## config.mk

```make
export PLATFORM = ihp-sg13g2
export DESIGN_NAME = pipeline_collect
export DESIGN_NICKNAME = d
export VERILOG_FILES = /design/src/rtl/pipeline_pkg.sv /design/src/rtl/pipeline_collect_beat_counter.sv /design/src/rtl/pipeline_collect.sv
export SDC_FILE = /design/constraint.sdc
export NUM_CORES = 1
export LEC_CHECK = 0
export CORE_ASPECT_RATIO = 1.4
export CORE_UTILIZATION = 55
export DETAILED_ROUTE_END_ITERATION = 10
export DONT_BUFFER_PORTS = 1
export MAX_ROUTING_LAYER = Metal4
export PLACE_DENSITY_LB_ADDON = 0.25
export SLEW_MARGIN = 20
export SYNTH_ARGS = -nofsm -noshare
export SYNTH_HDL_FRONTEND = slang
export SYNTH_SLANG_ARGS = --single-unit
```

## constraint.sdc

```tcl
create_clock -name clk -period 1.4 [get_ports clk]
set_input_delay 0.21 -clock clk [delete_from_list [all_inputs] [get_ports clk]]
set_output_delay 0.21 -clock clk [all_outputs]
set_load 0.03 [all_outputs]
```

## src/rtl/pipeline_pkg.sv

```systemverilog
// Shared types and sizing helpers for the narrow/wide pipeline stages
// (collect and its mirrored distribute counterpart).
package pipeline_pkg;

  typedef enum logic {
    COLLECT = 1'b0,
    HOLD    = 1'b1
  } collect_state_t;

  // Beat counter width: ceil(log2(n)), never narrower than one bit.
  function automatic int cnt_width(input int n);
    return (n > 1) ? $clog2(n) : 1;
  endfunction

endpackage

```

## src/rtl/pipeline_collect_beat_counter.sv

```systemverilog
// Modulo-NBEAT beat counter; flags the final beat of a block so the caller
// can frame on count alone.
module beat_counter
  import pipeline_pkg::*;
#(
  parameter int NBEAT = 8,
  parameter int CW    = cnt_width(NBEAT)
) (
  input  logic          clk,
  input  logic          rst_n,
  input  logic          inc,
  output logic [CW-1:0] count,
  output logic          last
);

  assign last = (count == CW'(NBEAT - 1));

  // Advance on each accepted beat, wrapping after the final one.
  always_ff @(posedge clk or negedge rst_n) begin
    if (!rst_n) begin
      count <= {CW{1'b0}};
    end else if (inc) begin
      if (last) begin
        count <= {CW{1'b0}};
      end else begin
        count <= count + CW'(1);
      end
    end else begin
      count <= count;
    end
  end

endmodule

```

## src/rtl/pipeline_collect.sv

```systemverilog
// Many-to-one stage: gathers NBEAT narrow beats into one wide word and holds
// it on a valid/ready output; the input is refilled in the same cycle the word leaves.
module pipeline_collect
  import pipeline_pkg::*;
#(
  parameter int DW    = 32,
  parameter int NBEAT = 8
) (
  input  logic                clk,
  input  logic                rst_n,
  input  logic                i_valid,
  output logic                i_ready,
  input  logic [DW-1:0]       i_data,
  input  logic                i_last,
  output logic                o_valid,
  input  logic                o_ready,
  output logic [NBEAT*DW-1:0] o_data,
  output logic                o_err
);

  localparam int CW = cnt_width(NBEAT);

  collect_state_t   state_r;
  logic [CW-1:0]    cnt_s;
  logic             final_s;
  logic             accept_s;
  logic             first_s;
  logic             mismatch_s;
  logic [NBEAT-1:0] slot_we_s;

  assign o_valid    = (state_r == HOLD);
  assign i_ready    = !o_valid || o_ready;
  assign accept_s   = i_valid && i_ready;
  assign first_s    = (cnt_s == {CW{1'b0}});
  assign mismatch_s = i_last ^ final_s;

  beat_counter #(
    .NBEAT (NBEAT),
    .CW    (CW)
  ) u_beat_counter (
    .clk   (clk),
    .rst_n (rst_n),
    .inc   (accept_s),
    .count (cnt_s),
    .last  (final_s)
  );

  // Decode the current beat position into one write-enable per slot.
  always_comb begin
    slot_we_s = {NBEAT{1'b0}};
    for (int k = 0; k < NBEAT; k++) begin
      if (accept_s && (cnt_s == CW'(k))) begin
        slot_we_s[k] = 1'b1;
      end else begin
        slot_we_s[k] = 1'b0;
      end
    end
  end

  // COLLECT fills the word; HOLD presents it until the downstream takes it.
  always_ff @(posedge clk or negedge rst_n) begin
    if (!rst_n) begin
      state_r <= COLLECT;
    end else begin
      case (state_r)
        COLLECT: begin
          if (accept_s && final_s) begin
            state_r <= HOLD;
          end else begin
            state_r <= COLLECT;
          end
        end
        HOLD: begin
          if (o_ready) begin
            state_r <= COLLECT;
          end else begin
            state_r <= HOLD;
          end
        end
        default: state_r <= COLLECT;
      endcase
    end
  end

  // Assembly register doubles as the output word; no writes while held.
  always_ff @(posedge clk or negedge rst_n) begin
    if (!rst_n) begin
      o_data <= {(NBEAT*DW){1'b0}};
    end else begin
      for (int k = 0; k < NBEAT; k++) begin
        if (slot_we_s[k]) begin
          o_data[k*DW +: DW] <= i_data;
        end
      end
    end
  end

  // Framing error accumulator, restarted by the first beat of each block.
  always_ff @(posedge clk or negedge rst_n) begin
    if (!rst_n) begin
      o_err <= 1'b0;
    end else if (accept_s) begin
      o_err <= (first_s ? 1'b0 : o_err) | mismatch_s;
    end else begin
      o_err <= o_err;
    end
  end

endmodule

```

# ---- Yosys cells after proc, flatten, opt, wreduce, memory -nomap -nowiden
# Index checks and enable logic that the tools add are counted.
dict set report op_classes {
  addsub 1
  n_eq_ne 7
  n_mux 12
  bitwise_logic 3
  n_reduce_logical 12
}
# operator n
set op_table {}
lappend op_table {{$eq A3 B3 Y1 const B} 4}
lappend op_table {{$mux W1} 10}
lappend op_table {{$logic_and A1 B1 Y1} 9}
lappend op_table {{$eq A3 B2 Y1 const B} 2}
lappend op_table {{$add A3 B1 Y3 const B} 1}
lappend op_table {{$eq A3 B1 Y1 const B} 1}
lappend op_table {{$logic_not A3 Y1} 1}
lappend op_table {{$mux W3} 1}
lappend op_table {{$pmux W1 S2} 1}
lappend op_table {{$logic_not A1 Y1} 1}
lappend op_table {{$logic_or A1 B1 Y1} 1}
lappend op_table {{$not A1 Y1} 1}
lappend op_table {{$or A1 B1 Y1} 1}
lappend op_table {{$xor A1 B1 Y1} 1}
dict set report totals {
  reg_bits 261
  output_inout_bits 259
  elab_cells 46
}

# ---- Longest topological paths before layout
# Gate-level depths: netlist of run 1.
dict set report depth {
  word_depth 6
  depth_mapped 6
  depth_no_buf 4
}

# ---- Cells and area by module
# From an unflattened synthesis of run 1, not the netlist that was laid out.
dict set report hier_totals {
  hier_cells 607
  area_unflattened_um2 18626.6
}
# module n_inst cells_per_inst area_each_um2 seq_area_each_um2
set by_module_without_submodules {}
lappend by_module_without_submodules {pipeline_collect 1 598 18407.1 12639.1}
lappend by_module_without_submodules {beat_counter 1 9 219.5 147.0}

# ---- Worst setup path after synthesis of run 1
# Ideal clock, no wire load.
dict set report synth_path {
  path_kind {register -> register}
  start {register state_r, in the netlist o_valid}
  end {register o_data[129]}
  setup_ns 0.122
  t_arrival_ns 1.078
  t_required_ns 1.278
  slack_ns 0.199
  stages_incl_launch_ff 6
  n_path_buf 2
  synth_period_minus_slack_ns 1.201
  cell_sequence {dfrbpq_1 nor2b_2 buf_8 nor4_2 buf_8 mux2_1}
}
dict set report synth_between {
  elab_chain_len 5
}
# item line_no
set synth_rtl {}
lappend synth_rtl {{from (decl)} pipeline_collect.sv:23} ;# collect_state_t state_r;
lappend synth_rtl {{from (signal assigned)} pipeline_collect.sv:63} ;# state_r <= COLLECT;
lappend synth_rtl {{from (signal assigned)} pipeline_collect.sv:68} ;# state_r <= HOLD;
lappend synth_rtl {{from (signal assigned)} pipeline_collect.sv:70} ;# state_r <= COLLECT;
lappend synth_rtl {{$logic_not A1 Y1} pipeline_collect.sv:32} ;# assign i_ready = !o_valid || o_ready;
lappend synth_rtl {{$logic_or A1 B1 Y1} pipeline_collect.sv:32}
lappend synth_rtl {{$logic_and A1 B1 Y1} pipeline_collect.sv:33} ;# assign accept_s = i_valid && i_ready;
lappend synth_rtl {{$logic_and A1 B1 Y1} pipeline_collect.sv:52} ;# if (accept_s && (cnt_s == CW'(k))) begin
lappend synth_rtl {{$mux W1} pipeline_collect.sv:52}
lappend synth_rtl {{to (signal assigned)} pipeline_collect.sv:88} ;# o_data <= {(NBEAT*DW){1'b0}};
lappend synth_rtl {{to (signal, indexed assignment)} pipeline_collect.sv:92} ;# o_data[k*DW +: DW] <= i_data;
lappend synth_rtl {{to (decl)} pipeline_collect.sv:17} ;# output logic [NBEAT*DW-1:0] o_data,
# No other way between the ends.
# A chain may end at the register's enable or synchronous reset.

# ---- Final worst setup path of run 1
dict set report layout_path {
  start {register u_beat_counter.count[2]}
  end {register o_data[192]}
}
dict set report layout_between {
  elab_chain_len 3
}
# item line_no
set layout_rtl {}
lappend layout_rtl {{from (decl)} pipeline_collect_beat_counter.sv:12} ;# output logic [CW-1:0] count,
lappend layout_rtl {{from (signal assigned)} pipeline_collect_beat_counter.sv:21} ;# count <= {CW{1'b0}};
lappend layout_rtl {{from (signal assigned)} pipeline_collect_beat_counter.sv:24} ;# count <= {CW{1'b0}};
lappend layout_rtl {{from (signal assigned)} pipeline_collect_beat_counter.sv:26} ;# count <= count + CW'(1);
lappend layout_rtl {{$eq A3 B3 Y1} pipeline_collect.sv:52}
lappend layout_rtl {{$logic_and A1 B1 Y1} pipeline_collect.sv:52}
lappend layout_rtl {{$mux W1} pipeline_collect.sv:52}
# No other way between the ends.

==> flow_summary.yaml, run 1 <==
setup_path:
  slowest_delay_ps: 250
  r2r_cells: 5
  critPathCapture: "o_data[192]"
  cp_max_fo: 8
  worst-path-stages: 5
  crit_required_ps: 1580
  cp_cell_sequence: "nand2_2 > nor4_2 > buf_2 > buf_4 > mux2_2"
  worstSetupStartpointType: "register"
  crit_start: "u_beat_counter.count[2]"
  endpoint_kind: "register"
  crit_family: "buffers and inverters"
  rr_startpoint: "u_beat_counter.count[2]"
  r2r-end: "o_data[192]"
  regToRegSetupSlack_ps: 80
  cp.buffers_inverters: 2
  path_class: "register to register"
  worstPathArrival_ps: 1500
  critPathSlowestCell: "dfrbpq_1"
synth:
  synthMostInstantiatedCell: "dfrbpq_1"
  synth_common_cells: "261 x dfrbpq_1, 252 x mux2_1, 32 x buf_1"
  syn_area_um2: 18700
  ys_top_cells_by_area: "dfrbpq_1 68%, mux2_1 24%, buf_8 2.7%"
  synth_top_area_frac: 0.684
  yosys_warnings: 1
  synth_top_flop_cell: "dfrbpq_1"
  ys_seq_area_frac: 0.684
  yosys.area.top_type: "dfrbpq_1"
  avgSynthCellArea_um2: 30.5
  synth_cells: 612
  synth-seq-cells: 261
  synth_nets: 649
  ys_types: 28
power:
  p_int_mw: 22.4
  p_leak_nw: 1000
  switching_power_mw: 8.68
  seqPwrFrac: 0.667
  comb_power_share: 0.114
  clkPwrFrac: 0.219
  switching_share: 0.279
  p_per_area_nw_per_um2: 1520
  peakVddDrop_uv: 11600
global_routing:
  antenna_found_initial: 0
  metal4_usage: 0.0000905
  use_metal3: 0.162
  grt_pass1_wl_um: 51100
  gr-total-overflow: 0
  grt_util_all_layers: 0.132
  grt_max_degree: 262
  top_usage_layer: "Metal2"
  grt_pass1_vias: 5482
  gr-usage-metal2: 0.227
timing:
  worst_slew_pin_slew_ps: 382
  setup_slack_ps: 80.4
  setup_viol: 0
  hold_violations: 0
  slew_headroom: 0.848
  final_period_minus_worst_setup_slack_ps: 1320
  final_max_slew_viol_count: 0
  rsz0062_at_grt: "no"
  clock_skew_ps: 4.86
  fin_crit_sh: 0.943
  drv_fanout: 0
  finalSetupTns_ps: 0
  fmax_mhz: 758
  hold-worst-slack_ps: 30.4
status:
  status: "completed"
layout:
  diodes: 0
  fin_nets: 680
  syn2layout_area_growth_pct: 9.27
  drive_above_1_share: 0.148
  n_fill_cell: 1436
cts:
  cts-root-buf: "buf_8"
  cts_sinks: 261
  cts.clk_slew.worst_paths_ps: 30
  clkLatencyLatePin_ps: 290
  cts-hold-fix-buffers: 0
  htreeDepth: 3
  cts_tree: "done"
  cts_resized: 0
  clk_path_buf_depth: 3
  numCtsBuffers: 42
  post-cts-setup-buffers: 0
floorplan:
  start_util: 0.559
  die_y_um: 253
  nWellTaps: 0
  core-area_um2: 33400
  floorplan.die_area_um2: 48300
  dieWidth_um: 191
  num_io_pins: 296
  fp-row-count: 57
placed_design:
  pre_cts_ws_ps: 61.7
  portBuffers: 0
  post-dp-hpwl_um: 26000
  place_congestion: 0.726
detailed_routing:
  drt_iter0_drc: 333
  vias_per_cell: 7.68
  wirelength_um: 35400
  wl_per_cell_um: 54.5
  drt-pass1-iter-count: 4
  vias: 4984
  drc: 0
  postRouteAntennaNets: 0
hold_path:
  worstHoldPathType: "primary input to async pin"
run:
  maxCapViolCount: 0
[logic make-up after synthesis]
group,after synthesis,share of synthesized area
buffers and inverters,66,0.0472
DFF,261,0.684
and+or+nand+nor,24,0.0157
xor gates and xnor gates,3,0.00233
AOI/OAI and AO/OA,2,0.00146
muxes,256,0.249
[registers in the layout, summed over array words and instances (netlist names)]
signal	cells
o_data	256
o_err	1
o_valid	1
u_beat_counter.count	3
[power groups by stage]
stage | registers, mW | logic [mW] | clock network, mW
4_1_cts | 20.8 | 3.55 | 6.84
2_1_floorplan | 19.6 | 3.26 | 0
3_3_place_gp | 20.8 | 3.39 | 0
6_report | 20.7 | 3.54 | 6.82
5_1_grt | 21.1 | 3.85 | 7.14
3_5_place_dp | 20.8 | 3.57 | 0
[cell usage in the layout (no fill, tap or decap), drive strengths merged]
cell type / instances
a21o: 1
buf: 100
mux2: 256
nand2: 3
xor2: 1
a221oi: 1
xnor2: 2
dfrbpq: 261
nand2b: 2
nand3: 2
or4: 2
nand4: 2
nor2b: 1
nor3: 6
nor4: 3
nor2: 1
and2: 1
inv: 3
or2: 1
[final cells by class]
class                      count  area, um2  area share
clock buffer                  50       2050       0.100
inverter                       3       16.3    0.000800
multi-input combinational    285       5020       0.246
sequential                   261      12800       0.626
timing repair buffer          50        548      0.0268
[metal layers]
layer / vias up / wire (um)
Metal1: 2419 / -
Metal2: 2502 / 17800
Metal4: 0 / 468
Metal3: 63 / 17100
Metal5: - / 0
[worst reg2reg max path, stage delays in order, from the launching register on]
cell and delay, ps:
dfrbpq_1 250, nand2_2 160, nor4_2 210, buf_2 210, buf_4 180, mux2_2 200
[worst min-delay path by stage]
stage	cells after the start	slack (ps)	end	from
6_report	0	30	o_data[81]	rst_n
5_1_grt	1	0.7	o_data[63]	i_data[31]
4_1_cts	1	20	o_data[213]	i_data[21]
3_5_place_dp	2	340	o_err	i_valid
3_3_place_gp	1	320	u_beat_counter.count[2]	u_beat_counter.count[2]
2_1_floorplan	0	310	o_data[0]	rst_n
[stage by stage]
step	util	instances	power [mW]	cell area, um2
global placement	0.549	599	24.2	18300
floorplan	-	612	22.9	18700
finish	0.611	649	31.1	20400
CTS	0.611	649	31.2	20400
detailed placement	0.549	599	24.4	18300
global route	0.611	649	32.1	20400
No activity file was read; power rests on OpenSTA's default activity.
==> run 2, diff against run 1 <==
Settings changed: CORE_MARGIN from default to 18.
==> run 2 against run 1 <==
Net effect: non-clock buffer count up 23; hold slack worse by 9.3 ps; design area is 1.6% higher; largest cell class unchanged.
==> flow_summary.yaml, run 2 (synthesized netlist as in run 1, its figures left out) <==
power:
  comb_power_share: 0.114
  total_power_mw: 31.2
  seqPwrFrac: 0.666
  p_per_area_nw_per_um2: 1500
  clkPwrFrac: 0.220
  p_leak_nw: 999
  p_int_mw: 22.4
  peakVddDrop_uv: 15100
  switching_power_mw: 8.76
  switching_share: 0.281
timing:
  hold_violations: 0
  slew_headroom: 0.809
  rsz0062_at_grt: "no"
  worst_slew_pin_slew_ps: 480
  final_max_slew_viol_count: 0
  final_period_minus_worst_setup_slack_ps: 1310
  hold-worst-slack_ps: 21.1
  setup_viol: 0
  fmax_mhz: 764
  finalSetupTns_ps: 0
  drv_fanout: 0
  setup_slack_ps: 91.6
  clock_skew_ps: 6.94
  fin_crit_sh: 0.935
cts:
  cts-root-buf: "buf_8"
  cts_tree: "done"
  cts_resized: 0
  cts_sinks: 261
  clk_path_buf_depth: 3
  numCtsBuffers: 42
  cts.clk_slew.worst_paths_ps: 30
  htreeDepth: 3
  clkLatencyLatePin_ps: 300
layout:
  reg.largest.list: "o_data x256, u_beat_counter.count x3"
  n_fill_cell: 1400
  syn2layout_area_growth_pct: 11.0
  drive_above_1_share: 0.140
  top_register: "o_data"
  fin_nets: 703
  instances_no_fill: 672
  area.sequential_um2: 12800
  final_cell_mix: "261 x dfrbpq_1, 252 x mux2_1, 40 x buf_16"
  final_common_cell: "dfrbpq_1"
  largest_reg_flops: 256
  diodes: 0
  multi_input_area_um2: 5020
setup_path:
  worstSetupStartpointType: "register"
  worstPathArrival_ps: 1490
  crit_required_ps: 1580
  cp_max_fo: 8
  endpoint_kind: "register"
  path_class: "register to register"
detailed_routing:
  drt_iter0_drc: 365
  route.metal4.wl_um: 236
  drc: 0
  vias: 5042
  postRouteAntennaNets: 0
  wl_per_cell_um: 53.7
  vias_per_cell: 7.50
  metal3WireLength_um: 16800
  drt-metal2-wl_um: 19000
  drt-pass1-iter-count: 4
  wirelength_um: 36100
floorplan:
  core-area_um2: 33500
  fp-row-count: 57
  die_y_um: 254
  dieWidth_um: 192
  num_io_pins: 296
  floorplan.die_area_um2: 48700
  nWellTaps: 0
  start_util: 0.558
placed_design:
  pre_cts_ws_ps: 94.8
  portBuffers: 0
  place_inst: 601
  place_congestion: 0.725
  post-dp-hpwl_um: 26000
global_routing:
  gr-total-overflow: 0
  grt_pass1_vias: 5300
  grt_util_all_layers: 0.131
  grt_pass1_wl_um: 50700
  grt_max_degree: 262
  antenna_found_initial: 0
status:
  status: "completed"
hold_path:
  worstHoldPathType: "primary input to async pin"
run:
  maxCapViolCount: 0
run 2: cell type report:
cell class / count / share of cell area
clock buffers: 50 / 0.0989
inverters: 3 / 0.000787
multi-input cells: 285 / 0.242
flip-flops and latches: 261 / 0.616
repair buffers: 73 / 0.0420
run 2: power by group through the flow:
stage | clock network (mW) | logic [mW] | registers [mW]
global route | 7.17 | 3.83 | 21.1
CTS | 6.88 | 3.52 | 20.9
detailed placement | 0 | 3.55 | 20.9
finish | 6.86 | 3.55 | 20.8
floorplan | 0 | 3.26 | 19.6
global placement | 0 | 3.37 | 20.8
run 2: critical path, cell delays in order (launching register included):
cell and delay, ps:
dfrbpq_1 250, nand2_2 150, nor4_2 190, buf_4 200, buf_2 190, mux2_1 200
run 2: routing by layer:
layer   share of wire  vias to the layer above  GRT usage
Metal2           0.53                     2540      0.231
Metal3           0.47                       47      0.155
Metal4         0.0065                        0          0
Metal1              -                     2455          -
Metal5              0                        -          -
run 2: what timing repair did:
item	4_1_cts	5_1_grt
endpoints found under the hold margin	0	36
setup buffers	0	0
hold buffers	0	21
run 2: path summary, 6_finish.rpt:
path	start	to	slack, ps	cells after the start
max	u_beat_counter.count[2]	o_data[201]	90	5
min	rst_n	o_data[115]	20	0
max reg2reg	u_beat_counter.count[2]	o_data[201]	90	5
min reg2reg	u_beat_counter.count[2]	u_beat_counter.count[2]	350	1
max in group asynchronous	rst_n	o_data[200]	990	0
min in group clk	i_data[21]	o_data[181]	30	1
run 2: through the flow:
stage / util / instance area [um2]
after floorplan: - / 18700
after global placement: 0.548 / 18300
after detailed placement: 0.548 / 18300
after CTS: 0.609 / 20400
after global routing: 0.619 / 20700
final: 0.619 / 20700
==> run 3, diff against run 2 <==
Settings changed: SYNTH_HIERARCHICAL from default to 1.
==> run 3 against run 2 <==
Net effect: wire length fell by 2.4%; combinational power fell by 2%; hold slack improved by 0.94 ps; clock power fell by 0.6%; count of clock-buffer cells in the layout did not move; core utilization fell by 0.70 points; maximum frequency rose by 0.49%; synthesized cell count fell by 0.82%; sequential power barely moved; critical endpoint is now o_data[8]; largest cell class unchanged; largest power group unchanged.
==> flow_summary.yaml, run 3 <==
status:
  status: "completed"
detailed_routing:
  wl_per_cell_um: 54.0
  drt-pass1-iter-count: 4
  vias: 4984
  vias_per_cell: 7.64
  postRouteAntennaNets: 0
  drc: 0
  drt_iter0_drc: 249
  wirelength_um: 35200
global_routing:
  grt_pass1_wl_um: 50900
  grt_pass1_vias: 5348
  grt_util_all_layers: 0.131
  gr-total-overflow: 0
  antenna_found_initial: 0
  grt_max_degree: 262
setup_path:
  worstSetupStartpointType: "register"
  cp_max_fo: 8
  path_class: "register to register"
  regToRegSetupSlack_ps: 100
  crit_required_ps: 1580
  worstPathArrival_ps: 1480
  endpoint_kind: "register"
layout:
  finalInstanceArea_um2: 20400
  drive_above_1_share: 0.143
  fin_util: 0.612
  syn2layout_area_growth_pct: 9.74
  fin_nets: 683
  final_cell_mix: "261 x dfrbpq_1, 252 x mux2_1, 40 x buf_16"
  n_fill_cell: 1444
  diodes: 0
  top_register: "o_data"
  largest_reg_flops: 256
  final_common_cell: "dfrbpq_1"
  reg.largest.list: "o_data x256, u_beat_counter/count x3"
synth:
  syn_area_um2: 18600
  avgSynthCellArea_um2: 30.7
  synth-seq-cells: 261
  ys_top_cells_by_area: "dfrbpq_1 69%, mux2_1 25%, buf_8 2.4%"
  yosys.area.top_type: "dfrbpq_1"
  ys_seq_area_frac: 0.686
  ys_types: 23
  yosys_warnings: 4
  synth_cells: 607
  synth_top_flop_cell: "dfrbpq_1"
  synth_top_area_frac: 0.686
  synthMostInstantiatedCell: "dfrbpq_1"
  synth_nets: 644
  synth_common_cells: "261 x dfrbpq_1, 252 x mux2_1, 35 x buf_2"
placed_design:
  portBuffers: 0
  place_congestion: 0.747
  post-dp-hpwl_um: 26000
  pre_cts_ws_ps: 112
  place_area_um2: 18300
hold_path:
  worstHoldPathType: "primary input to async pin"
cts:
  cts_resized: 0
  cts_sinks: 261
  htreeDepth: 3
  clkLatencyLatePin_ps: 300
  cts.clk_slew.worst_paths_ps: 30
  post-cts-setup-buffers: 0
  cts-hold-fix-buffers: 1
  cts_tree: "done"
  clk_path_buf_depth: 3
  numCtsBuffers: 42
  cts-root-buf: "buf_8"
floorplan:
  num_io_pins: 296
  start_util: 0.558
  fp-row-count: 57
  core-area_um2: 33400
  floorplan.die_area_um2: 48600
  dieWidth_um: 192
  nWellTaps: 0
  die_y_um: 254
power:
  peakVddDrop_uv: 10300
  p_per_area_nw_per_um2: 1520
  p_leak_nw: 999
  total_power_mw: 31.1
timing:
  fin_crit_sh: 0.930
  final_max_slew_viol_count: 0
  setup_slack_ps: 98.0
  setup_viol: 0
  clock_skew_ps: 5.11
  finalSetupTns_ps: 0
  drv_fanout: 0
  hold_violations: 0
  final_period_minus_worst_setup_slack_ps: 1300
  slew_headroom: 0.799
  worst_slew_pin_slew_ps: 504
  fmax_mhz: 768
  rsz0062_at_grt: "no"
run:
  maxCapViolCount: 0
==> run 3: cell types whose count changed in the layout (fill, tap and decap cells not counted), sizes merged, moves of 2 or more <==
| cell | delta |
|---|---|
| nand4 | -2 |
| nor4 | -2 |
| nand3b | +2 |
| o21ai | +2 |
| dlygate4sd3 | -15 |
==> run 3: area by class of cell <==
cell class                 count  area, um2  area share
sequential                   261      12800       0.626
inverter                       3       18.1    0.000888
timing repair buffer          57        631      0.0309
clock buffer                  50       2050       0.100
multi-input combinational    281       4960       0.242
==> run 3: path summary, 6_finish.rpt <==
path                                         start                       to  cells past startpoint
max reg2reg                u_beat_counter/count[0]                o_data[8]                      5
min                                          rst_n              o_data[230]                      0
min reg2reg                u_beat_counter/count[2]  u_beat_counter/count[2]                      1
min in group clk                           i_valid                  o_valid                      2
max in group asynchronous                    rst_n                o_data[7]                      0
max                        u_beat_counter/count[0]                o_data[8]                      5
==> run 3: per-stage QoR <==
step | hold slack [ps] | std cells
finish | 22.0 | 652
global route | 0.222 | 652
CTS | 14.0 | 647
detailed placement | 324 | 596
global placement | 317 | 596
floorplan | 282 | 607
==> run 3: critical path: stages (launching register included) <==
cell      delay [ps]
dfrbpq_1         240
nand2b_1         120
nor4_1           170
buf_2            240
buf_2            210
mux2_1           200
==> run 3: kinds of logic after synthesis <==
| family | count (synthesis) | synth area share |
|---|---|---|
| DFF | 261 | 0.686 |
| muxes | 256 | 0.250 |
| buffers and inverters | 65 | 0.0475 |
| and+or+nand+nor | 19 | 0.0122 |
| xor gates and xnor gates | 4 | 0.00312 |
| AOI/OAI and AO/OA | 2 | 0.000974 |
==> run 3: power breakdown <==
group / internal, mW / switching [mW]
combinational: 2.47 / 0.999
clock: 4.65 / 2.16
sequential: 15.3 / 5.53
==> run 3: per-layer routing <==
metal	track usage	wire length (um)	vias up
Metal1	-	-	2411
Metal2	0.230	18000	2515
Metal5	-	0	-
Metal4	0	430	0
Metal3	0.156	16700	58
